<file path="config.mk">
export PLATFORM = ihp-sg13g2
export DESIGN_NAME = tetris_input_ctrl
export DESIGN_NICKNAME = d
export VERILOG_FILES = /design/src/rtl/tetris_input_ctrl.sv
export SDC_FILE = /design/constraint.sdc
export NUM_CORES = 1
export LEC_CHECK = 0
export ABC_AREA = 1
export BUFFER_PORTS_ARGS = -buffer_cell sg13g2_buf_4
export CORE_MARGIN = 20
export CORE_UTILIZATION = 45
export CTS_BUF_LIST = sg13g2_buf_4 sg13g2_buf_8
export CTS_CLUSTER_DIAMETER = 30
export DETAILED_ROUTE_END_ITERATION = 8
export PLACE_DENSITY = 0.69
export SETUP_SLACK_MARGIN = 0.15
export SYNTH_ARGS = -nofsm -noshare
export SYNTH_HDL_FRONTEND = slang
export SYNTH_SLANG_ARGS = --single-unit
</file>
<file path="constraint.sdc">
create_clock -name clk_i -period 2.7 [get_ports clk_i]
set_clock_uncertainty 0.15 [all_clocks]
set_input_delay 0 -clock clk_i [delete_from_list [all_inputs] [get_ports clk_i]]
set_output_delay 0 -clock clk_i [all_outputs]
set_load 0.03 [all_outputs]
</file>
<file path="src/rtl/tetris_input_ctrl.sv">
// PS/2 scancode stream to game-event decoder with typematic suppression,
// programmable auto-repeat for movement keys and a show-ahead event FIFO.
module tetris_input_ctrl #(
    parameter int EVENT_W       = 3,
    parameter int FIFO_DEPTH    = 8,
    parameter int REPEAT_DELAY  = 16200000,
    parameter int REPEAT_PERIOD = 5400000,
    parameter int CNT_W         = 25
) (
    input  logic                          clk_i,
    input  logic                          rst_i,
    input  logic [7:0]                    ps2_key_data_i,
    input  logic                          ps2_key_data_en_i,
    input  logic                          repeat_en_i,
    input  logic                          user_event_rd_req_i,
    output logic [EVENT_W-1:0]            user_event_o,
    output logic                          user_event_ready_o,
    output logic [$clog2(FIFO_DEPTH):0]   fifo_level_o,
    output logic                          overflow_o,
    input  logic                          clear_overflow_i
);

    localparam int AW = $clog2(FIFO_DEPTH);
    localparam int LW = AW + 1;

    localparam logic [EVENT_W-1:0] EV_NONE     = {EVENT_W{1'b0}};
    localparam logic [EVENT_W-1:0] EV_LEFT     = EVENT_W'(1);
    localparam logic [EVENT_W-1:0] EV_RIGHT    = EVENT_W'(2);
    localparam logic [EVENT_W-1:0] EV_DOWN     = EVENT_W'(3);
    localparam logic [EVENT_W-1:0] EV_ROTATE   = EVENT_W'(4);
    localparam logic [EVENT_W-1:0] EV_DROP     = EVENT_W'(5);
    localparam logic [EVENT_W-1:0] EV_PAUSE    = EVENT_W'(6);
    localparam logic [EVENT_W-1:0] EV_NEW_GAME = EVENT_W'(7);

    localparam logic [CNT_W-1:0] CNT_ZERO   = {CNT_W{1'b0}};
    localparam logic [CNT_W-1:0] CNT_ONE    = CNT_W'(1);
    localparam logic [CNT_W-1:0] CNT_DELAY  = CNT_W'(REPEAT_DELAY);
    localparam logic [CNT_W-1:0] CNT_PERIOD = CNT_W'(REPEAT_PERIOD);

    typedef enum logic [1:0] {
        ST_IDLE    = 2'd0,
        ST_EXT     = 2'd1,
        ST_BRK     = 2'd2,
        ST_EXT_BRK = 2'd3
    } state_t;

    function automatic logic [EVENT_W-1:0] map_plain(input logic [7:0] code);
        case (code)
            8'h29:   return EV_DROP;
            8'h4D:   return EV_PAUSE;
            8'h5A:   return EV_NEW_GAME;
            default: return EV_NONE;
        endcase
    endfunction

    function automatic logic [EVENT_W-1:0] map_ext(input logic [7:0] code);
        case (code)
            8'h6B:   return EV_LEFT;
            8'h74:   return EV_RIGHT;
            8'h72:   return EV_DOWN;
            8'h75:   return EV_ROTATE;
            default: return EV_NONE;
        endcase
    endfunction

    function automatic logic is_repeatable(input logic [EVENT_W-1:0] ev);
        return (ev == EV_LEFT) || (ev == EV_RIGHT) || (ev == EV_DOWN);
    endfunction

    state_t                state_r, state_nxt_s;
    logic                  make_valid_s, brk_valid_s;
    logic [EVENT_W-1:0]    make_code_s, brk_code_s;

    logic [EVENT_W-1:0]    held_r, held_nxt_s;
    logic [CNT_W-1:0]      timer_r, timer_nxt_s;
    logic                  repeat_tick_s, make_push_s, push_s;
    logic [EVENT_W-1:0]    push_data_s;

    logic [EVENT_W-1:0]    mem_r [FIFO_DEPTH];
    logic [AW-1:0]         wr_ptr_r, rd_ptr_r, rd_ptr_nxt_s;
    logic [LW-1:0]         level_r, level_nxt_s;
    logic                  pop_s, full_s, wr_s, ovf_set_s;
    logic [EVENT_W-1:0]    head_r, head_nxt_s;
    logic                  ready_r, overflow_r;

    // Decoder state register
    always_ff @(posedge clk_i or posedge rst_i) begin
        if (rst_i) begin
            state_r <= ST_IDLE;
        end else begin
            state_r <= state_nxt_s;
        end
    end

    // Decoder next state and make/break classification
    always_comb begin
        state_nxt_s  = state_r;
        make_valid_s = 1'b0;
        make_code_s  = EV_NONE;
        brk_valid_s  = 1'b0;
        brk_code_s   = EV_NONE;
        if (ps2_key_data_en_i) begin
            case (state_r)
                ST_IDLE: begin
                    if (ps2_key_data_i == 8'hE0) begin
                        state_nxt_s = ST_EXT;
                    end else if (ps2_key_data_i == 8'hF0) begin
                        state_nxt_s = ST_BRK;
                    end else begin
                        state_nxt_s  = ST_IDLE;
                        make_code_s  = map_plain(ps2_key_data_i);
                        make_valid_s = (make_code_s != EV_NONE);
                    end
                end
                ST_EXT: begin
                    if (ps2_key_data_i == 8'hF0) begin
                        state_nxt_s = ST_EXT_BRK;
                    end else begin
                        state_nxt_s  = ST_IDLE;
                        make_code_s  = map_ext(ps2_key_data_i);
                        make_valid_s = (make_code_s != EV_NONE);
                    end
                end
                ST_BRK: begin
                    state_nxt_s = ST_IDLE;
                    brk_valid_s = 1'b1;
                    brk_code_s  = map_plain(ps2_key_data_i);
                end
                ST_EXT_BRK: begin
                    state_nxt_s = ST_IDLE;
                    brk_valid_s = 1'b1;
                    brk_code_s  = map_ext(ps2_key_data_i);
                end
                default: state_nxt_s = ST_IDLE;
            endcase
        end else begin
            state_nxt_s = state_r;
        end
    end

    // A make of the already-held key is keyboard typematic and is swallowed
    assign repeat_tick_s = (held_r != EV_NONE) && repeat_en_i && (timer_r == CNT_ONE);
    assign make_push_s   = make_valid_s && (make_code_s != held_r);
    assign push_s        = make_push_s || repeat_tick_s;
    assign push_data_s   = make_push_s ? make_code_s : held_r;

    // Held key and repeat timer next state; a decoded make displaces a tick
    always_comb begin
        held_nxt_s  = held_r;
        timer_nxt_s = timer_r;
        if (make_push_s && is_repeatable(make_code_s)) begin
            held_nxt_s  = make_code_s;
            timer_nxt_s = CNT_DELAY;
        end else if (brk_valid_s && (held_r != EV_NONE) && (brk_code_s == held_r)) begin
            held_nxt_s  = EV_NONE;
            timer_nxt_s = CNT_ZERO;
        end else if (repeat_tick_s) begin
            timer_nxt_s = CNT_PERIOD;
        end else if ((held_r != EV_NONE) && repeat_en_i && (timer_r > CNT_ONE)) begin
            timer_nxt_s = timer_r - CNT_ONE;
        end else begin
            timer_nxt_s = timer_r;
        end
    end

    // Held key and repeat timer registers
    always_ff @(posedge clk_i or posedge rst_i) begin
        if (rst_i) begin
            held_r  <= EV_NONE;
            timer_r <= CNT_ZERO;
        end else begin
            held_r  <= held_nxt_s;
            timer_r <= timer_nxt_s;
        end
    end

    assign pop_s        = user_event_rd_req_i && (level_r != {LW{1'b0}});
    assign full_s       = (level_r == LW'(FIFO_DEPTH));
    assign wr_s         = push_s && (!full_s || pop_s);
    assign ovf_set_s    = push_s && full_s && !pop_s;
    assign rd_ptr_nxt_s = pop_s ? (rd_ptr_r + AW'(1)) : rd_ptr_r;

    // FIFO level and registered head (bypasses a write landing on the new head)
    always_comb begin
        case ({wr_s, pop_s})
            2'b10:   level_nxt_s = level_r + LW'(1);
            2'b01:   level_nxt_s = level_r - LW'(1);
            default: level_nxt_s = level_r;
        endcase
        if (wr_s && (wr_ptr_r == rd_ptr_nxt_s)) begin
            head_nxt_s = push_data_s;
        end else begin
            head_nxt_s = mem_r[rd_ptr_nxt_s];
        end
    end

    // FIFO storage, pointers and status registers
    always_ff @(posedge clk_i or posedge rst_i) begin
        if (rst_i) begin
            for (int i = 0; i < FIFO_DEPTH; i++) begin
                mem_r[i] <= EV_NONE;
            end
            wr_ptr_r   <= {AW{1'b0}};
            rd_ptr_r   <= {AW{1'b0}};
            level_r    <= {LW{1'b0}};
            head_r     <= EV_NONE;
            ready_r    <= 1'b0;
            overflow_r <= 1'b0;
        end else begin
            if (wr_s) begin
                mem_r[wr_ptr_r] <= push_data_s;
                wr_ptr_r        <= wr_ptr_r + AW'(1);
            end
            rd_ptr_r <= rd_ptr_nxt_s;
            level_r  <= level_nxt_s;
            head_r   <= head_nxt_s;
            ready_r  <= (level_nxt_s != {LW{1'b0}});
            if (ovf_set_s) begin
                overflow_r <= 1'b1;
            end else if (clear_overflow_i) begin
                overflow_r <= 1'b0;
            end
        end
    end

    assign user_event_o       = head_r;
    assign user_event_ready_o = ready_r;
    assign fifo_level_o       = level_r;
    assign overflow_o         = overflow_r;

endmodule

</file>
==> impl_metrics.toml, run 1 <==
[floorplan]
taps = 0
initial_utilization = 0.462
chipWidth_um = 168
die_y_um = 168
core_sq_um = 15900
row_count = 33
die-area_sq_um = 28100
ioPinCount = 23

[cts]
cts_resized = 0
cts_tree = "built"
post-cts-setup-buffers = 0
clockBufferDepth = 2
cts_htree_levels = 4
clockRootBuffer = "buf_4"
clock_sinks = 68
clk_transition_reported_paths_ps = 30
insertion_delay_ps = 330
cts_buffers = 17
cts_hold_buffers = 11

[logic_synthesis]
ys_ff_latch = 68
synth_area_per_cell_sq_um = 13.9
synth_cell_types = 31
synth_cells = 527
synth_area_sq_um = 7340
synth-seq-area-share = 0.454
synth_fp_nets = 541
synth_warnings = 1

[detailed_routing]
drt_first_pass_iters = 4
wl_metal2_um = 6690
wl_metal3_um = 5290
highest_layer = "Metal5"
vias_per_cell = 5.88
drc = 0
ant_nets = 0
drtIter0Drc = 180
wl_metal4_um = 170
wl_per_cell_um = 20.4
wirelength_um = 12200
vias = 3498

[grt]
grt_pass1_vias = 3581
grt_max_degree = 17
grtUsageTotal = 0.0616
antenna_found_initial = 0
grt-ovfl-total = 0
grt_pass1_wl_um = 20800

[cells_and_area]
drive_above_1_share = 0.151
antenna_cells = 0
layout_commonest_cell = "nand2_1"
final_area_sq_um = 8290
final_cell_mix = "nand2_1 (90), inv_1 (76), dfrbpq_1 (68)"
nNetsFinal = 599
syn2layout_area_growth_pct = 13.0

[critical_path]
cp_cell_sequence = "inv_1 > nor2_2 > nand4_1 > nor2_1 > a21oi_1 > nor2b_1 > nand2_2 > nand2_2 > nand2_2 > nand2_2 > nor2_2 > nand3_1 > o21ai_1"
r2r_cells = 13
cp_slowest_cell = "nand3_1"
crit_type = "reg2reg"
worstPathMaxFanout = 7
start_kind = "register"
cp_common_cell = "nand2_2"
cp.arrival_ps = 2080
cp.required_ps = 2740
slowest_delay_ps = 270
endpoint_kind = "register"
rrSetupSlack_ps = 660
worstSetupStartpoint = "state_r[0]"
r2r-start = "state_r[0]"
crit_path_end = "mem_r[18]"
r2r_end = "mem_r[18]"

[timing]
tns_ps = 0
finalHoldViolations = 0
rsz0062_at_grt = "no"
drv_fanout = 1
setup_viol = 0
slew_viol_final = 0
worst_pin_slew_ps = 341
hold_slack_ps = 25.6
fin_crit_ps = 2040
timing.fmax_mhz = 490
timing.slew.headroom = 0.864
fin_crit_sh = 0.756

[power]
leakagePower_uw = 0.511
pwr-share-comb = 0.236
seqPwrFrac = 0.536
p_int_uw = 2420
switching_share = 0.260
peakVddDrop_uv = 2930
pwr_density_cell_nw_per_um2 = 394
finalPower_uw = 3270
clock_power_share = 0.228
p_sw_uw = 851

[place]
io_buffers = 22
post-dp-hpwl_um = 9390
placed_area_sq_um = 7650
globalplace.congestion = 0.478

[outcome]
violations = "max-fanout violations"
status = "complete, but fails checks"

[flow_run]
maxCapViolCount = 0

[min_path]
holdCritPathClass = "in2reg"
how the worst min path moves through the flow:
stage,from,to,slack (ps),depth (start not counted)
3_3_place_gp,clear_overflow_i,overflow_o,-2,2
4_1_cts,ps2_key_data_i[4],held_r[1],2,8
2_1_floorplan,clear_overflow_i,overflow_o,-80,1
5_1_grt,ps2_key_data_i[4],held_r[1],60,8
6_report,ps2_key_data_i[4],held_r[1],30,8
3_5_place_dp,clear_overflow_i,overflow_o,-2,2
state kept, by name, indices dropped and copies added (netlist names):
register / count
wr_ptr_r: 3
user_event_o: 3
timer_r: 25
held_r: 2
state_r: 2
rd_ptr_r: 3
fifo_level_o: 4
mem_r: 24
user_event_ready_o: 1
overflow_o: 1
cell usage after synthesis:
cell type	count	area share
nand4_1	7	0.010
and2_1	3	0.0037
nor2_1	39	0.039
nor2b_1	2	0.0025
a221oi_1	4	0.0079
and2_2	1	0.0015
dfrbpq_1	68	0.45
inv_2	8	0.0079
a22oi_1	1	0.0015
nand3b_1	4	0.0069
nor2b_2	1	0.0017
a21oi_1	41	0.051
buf_2	5	0.0062
nand2_2	23	0.034
nor3_2	4	0.0089
buf_8	2	0.0064
nor3_1	12	0.015
nor2_2	9	0.013
xnor2_1	19	0.038
inv_1	64	0.047
nor4_1	3	0.0045
o21ai_1	59	0.073
nand2_1	90	0.089
buf_4	1	0.0020
inv_4	5	0.0074
xor2_1	2	0.0040
and3_1	2	0.0035
a21o_1	5	0.0087
nand3_1	26	0.032
nand2b_1	12	0.015
buf_1	5	0.0049
critical path, delay by kind of cell (launching register included):
kind | cells | cell delay, ps
AND/OR/NAND/NOR | 10 | 1290
buffers and inverters | 1 | 70
flip-flops | 1 | 210
AO/OA/AOI/OAI | 2 | 200
stage by stage:
stage / worst slack, ps / std cells / util
finish: 659 / 595 / 0.522
global route: 423 / 595 / 0.522
CTS: 653 / 595 / 0.522
detailed placement: 667 / 555 / 0.482
global placement: 698 / 555 / 0.482
floorplan: 993 / 527 / -
power by group through the flow:
stage	registers (uW)	clock network (uW)	logic (uW)
after floorplan	1780	0	522
after global placement	1760	0	747
after detailed placement	1770	0	759
after CTS	1750	762	770
after global routing	1770	804	871
final	1750	744	771
final cells by class:
cell class / count / area [sq um]
Sequential cell: 68 / 3330
Multi-Input combinational cell: 369 / 3400
Clock buffer: 17 / 392
Timing Repair Buffer: 52 / 637
Clock inverter: 12 / 65.3
Inverter: 77 / 461
Fill cell: 940 / 7580
per-layer routing:
layer / vias up / track usage
Metal1: 1888 / -
Metal2: 1563 / 0.157
Metal3: 45 / 0.0964
Metal4: 2 / 0
Metal5: - / 0
cell families after synthesis:
family	synth area share
xor gates and xnor gates	0.0415
AOI/OAI and AO/OA	0.142
buffers and inverters	0.0823
DFF	0.454
and+or+nand+nor	0.280
(Power assumes the default switching activity.)
==> run 2: changes to the inputs <==
ABC_AREA = 0   (was 1)
clock period = 2.02 ns   (was 2.7 ns; I/O delays follow)
==> run 2 against run 1 <==
The flow still finishes with violations (max-fanout violations). Non-clock buffer count rose by 51. Register-to-register slack got worse by 460 ps. Critical path type unchanged. Maximum frequency rose by 12%. Critical endpoint is now mem_r[5]. Clock-buffer cell count did not move. Worst hold slack got worse by 12 ps. Sequential share of layout area fell by 2.2 points. Cell count fell by 5.4%. Total power rose by 13%. Clock power rose by 34%. Area after synthesis rose by 3.7%.
==> impl_metrics.toml, run 2 <==
[timing]
worst_pin_slew_ps = 332
timing.slew.headroom = 0.868
fin_crit_sh = 0.900
timing.fmax_mhz = 550
tns_ps = 0
drv_fanout = 1
setup_viol = 0
slew_viol_final = 0
finalHoldViolations = 0
fin_crit_ps = 1820
rsz0062_at_grt = "yes"

[place]
post-dp-hpwl_um = 10200
io_buffers = 22
placed_area_sq_um = 7850
globalplace.congestion = 0.496
place_inst = 498

[logic_synthesis]
synth_largest_area_cell = "dfrbpq_1"
synth_area_per_cell_sq_um = 16.3
synthFlopType = "dfrbpq_1"
synth_cells = 466
synth_area_sq_um = 7610
ys_top_cells_by_count = "dfrbpq_1 (68), nand2_1 (42), nor2_1 (39)"
synth_warnings = 1
synth-seq-area-share = 0.438
synth_area_leaders = "dfrbpq_1 (44%), mux2_1 (6.4%), xnor2_1 (4.2%)"
synth_fp_nets = 480
ys_ff_latch = 68
synth_cell_types = 40
synth_top_area_share = 0.438
yosysMostFrequentCell = "dfrbpq_1"

[cells_and_area]
drive_above_1_share = 0.158
layout_commonest_cell = "dfrbpq_1"
largest_reg_flops = 25
regMostFlops = "timer_r"
stdcell_count = 563
final_cell_mix = "dfrbpq_1 (66), buf_1 (50), nand2_1 (40)"
fillers = 893
fin_util = 0.543
final_area_sq_um = 8780
antenna_cells = 0
syn2layout_area_growth_pct = 15.4
nNetsFinal = 567

[grt]
grt_max_degree = 17
grt_pass1_vias = 3714
grt_pass1_wl_um = 23000
grtUsageTotal = 0.0685
grt-ovfl-total = 0
antenna_found_initial = 0

[floorplan]
taps = 0
die-area_sq_um = 28900
chipWidth_um = 170
row_count = 33
core_sq_um = 16200
ioPinCount = 23
initial_utilization = 0.471
die_y_um = 170

[critical_path]
cp.required_ps = 2080
worstPathMaxFanout = 5
crit_type = "reg2reg"
start_kind = "register"
endpoint_kind = "register"
cp.arrival_ps = 1880

[power]
leakagePower_uw = 0.514
p_int_uw = 2860
clock_power_share = 0.271
switching_share = 0.226
p_sw_uw = 836
peakVddDrop_uv = 10100
seqPwrFrac = 0.542
pwr_density_cell_nw_per_um2 = 420
pwr-share-comb = 0.187

[outcome]
violations = "max-fanout violations"
status = "complete, but fails checks"

[detailed_routing]
drc = 0
wl_per_cell_um = 24.5
vias = 3575
drt_first_pass_iters = 4
wirelength_um = 13800
vias_per_cell = 6.35
drtIter0Drc = 171
wl_metal4_um = 328
wl_metal2_um = 7070
wl_metal3_um = 6390
highest_layer = "Metal4"
ant_nets = 0

[min_path]
holdCritPathClass = "in2reg"

[cts]
clockBufferDepth = 2
clock_sinks = 68
insertion_delay_ps = 330
clk_transition_reported_paths_ps = 30
cts_buffers = 17
clockRootBuffer = "buf_4"
cts_htree_levels = 4
cts_tree = "built"

[flow_run]
maxCapViolCount = 0
run 2: final cells by class:
class / instances / area (sq um) / area share
clock inverter: 12 / 65.3 / 0.00744
timing repair buffer: 103 / 1090 / 0.124
multi-input combinational: 346 / 3810 / 0.434
clock buffer: 17 / 392 / 0.0446
sequential: 68 / 3330 / 0.380
inverter: 17 / 92.5 / 0.0105
run 2: worst paths after layout:
path	startpoint	endpoint	slack (ps)	cells after the start
hold reg to reg	overflow_o	overflow_o	150	2
setup / recovery	state_r[0]	mem_r[5]	200	11
setup reg to reg	state_r[0]	mem_r[5]	200	11
hold / removal	ps2_key_data_i[3]	timer_r[7]	10	6
min in group asynchronous	rst_i	timer_r[6]	240	3
max in group asynchronous	rst_i	mem_r[14]	850	6
run 2: cells by family after synthesis:
| kind of cell | share of synthesized area |
|---|---|
| xor gates and xnor gates | 0.0439 |
| DFF | 0.438 |
| and+or+nand+nor | 0.274 |
| muxes | 0.0696 |
| AOI/OAI and AO/OA | 0.108 |
| buffers and inverters | 0.0663 |
run 2: per-stage QoR:
| stage | setup WS [ps] | hold slack (ps) | power [uW] |
|---|---|---|---|
| after floorplan | 233 | -25.4 | 2500 |
| after global placement | 171 | 28.1 | 2670 |
| after detailed placement | 71.7 | 32.1 | 2680 |
| after CTS | 147 | 66.1 | 3700 |
| after global routing | 83.1 | 41.4 | 3860 |
| final | 202 | 13.1 | 3690 |
run 2: per-layer routing:
metal	vias to the layer above	track usage
Metal5	-	0
Metal3	79	0.111
Metal1	1878	-
Metal2	1618	0.169
Metal4	0	0
run 2: what timing repair did:
item | in CTS | in global routing
hold endpoints to repair | 19 | 0
setup endpoints to repair | 37 | 53
pin swaps | 10 | 18
setup buffers | 9 | 11
resized for setup | 1 | 16
hold buffers | 16 | 0
run 2: worst max-delay path, cell delays in order (launching register included):
cell      delay [ps]
dfrbpq_2         180
nand2b_1         100
buf_1             90
nor4_2           140
a22oi_1          150
and3_2           150
o21ai_1           80
buf_2            110
a21oi_2          110
nor4_2           150
buf_2            130
mux2_1           160
run 2: power by group through the flow:
stage / Clock [uW] / Combinational, uW / Sequential (uW)
detailed placement: 0 / 662 / 2020
global route: 1080 / 770 / 2010
finish: 1000 / 690 / 2000
CTS: 1010 / 682 / 2000
floorplan: 0 / 455 / 2040
global placement: 0 / 652 / 2020
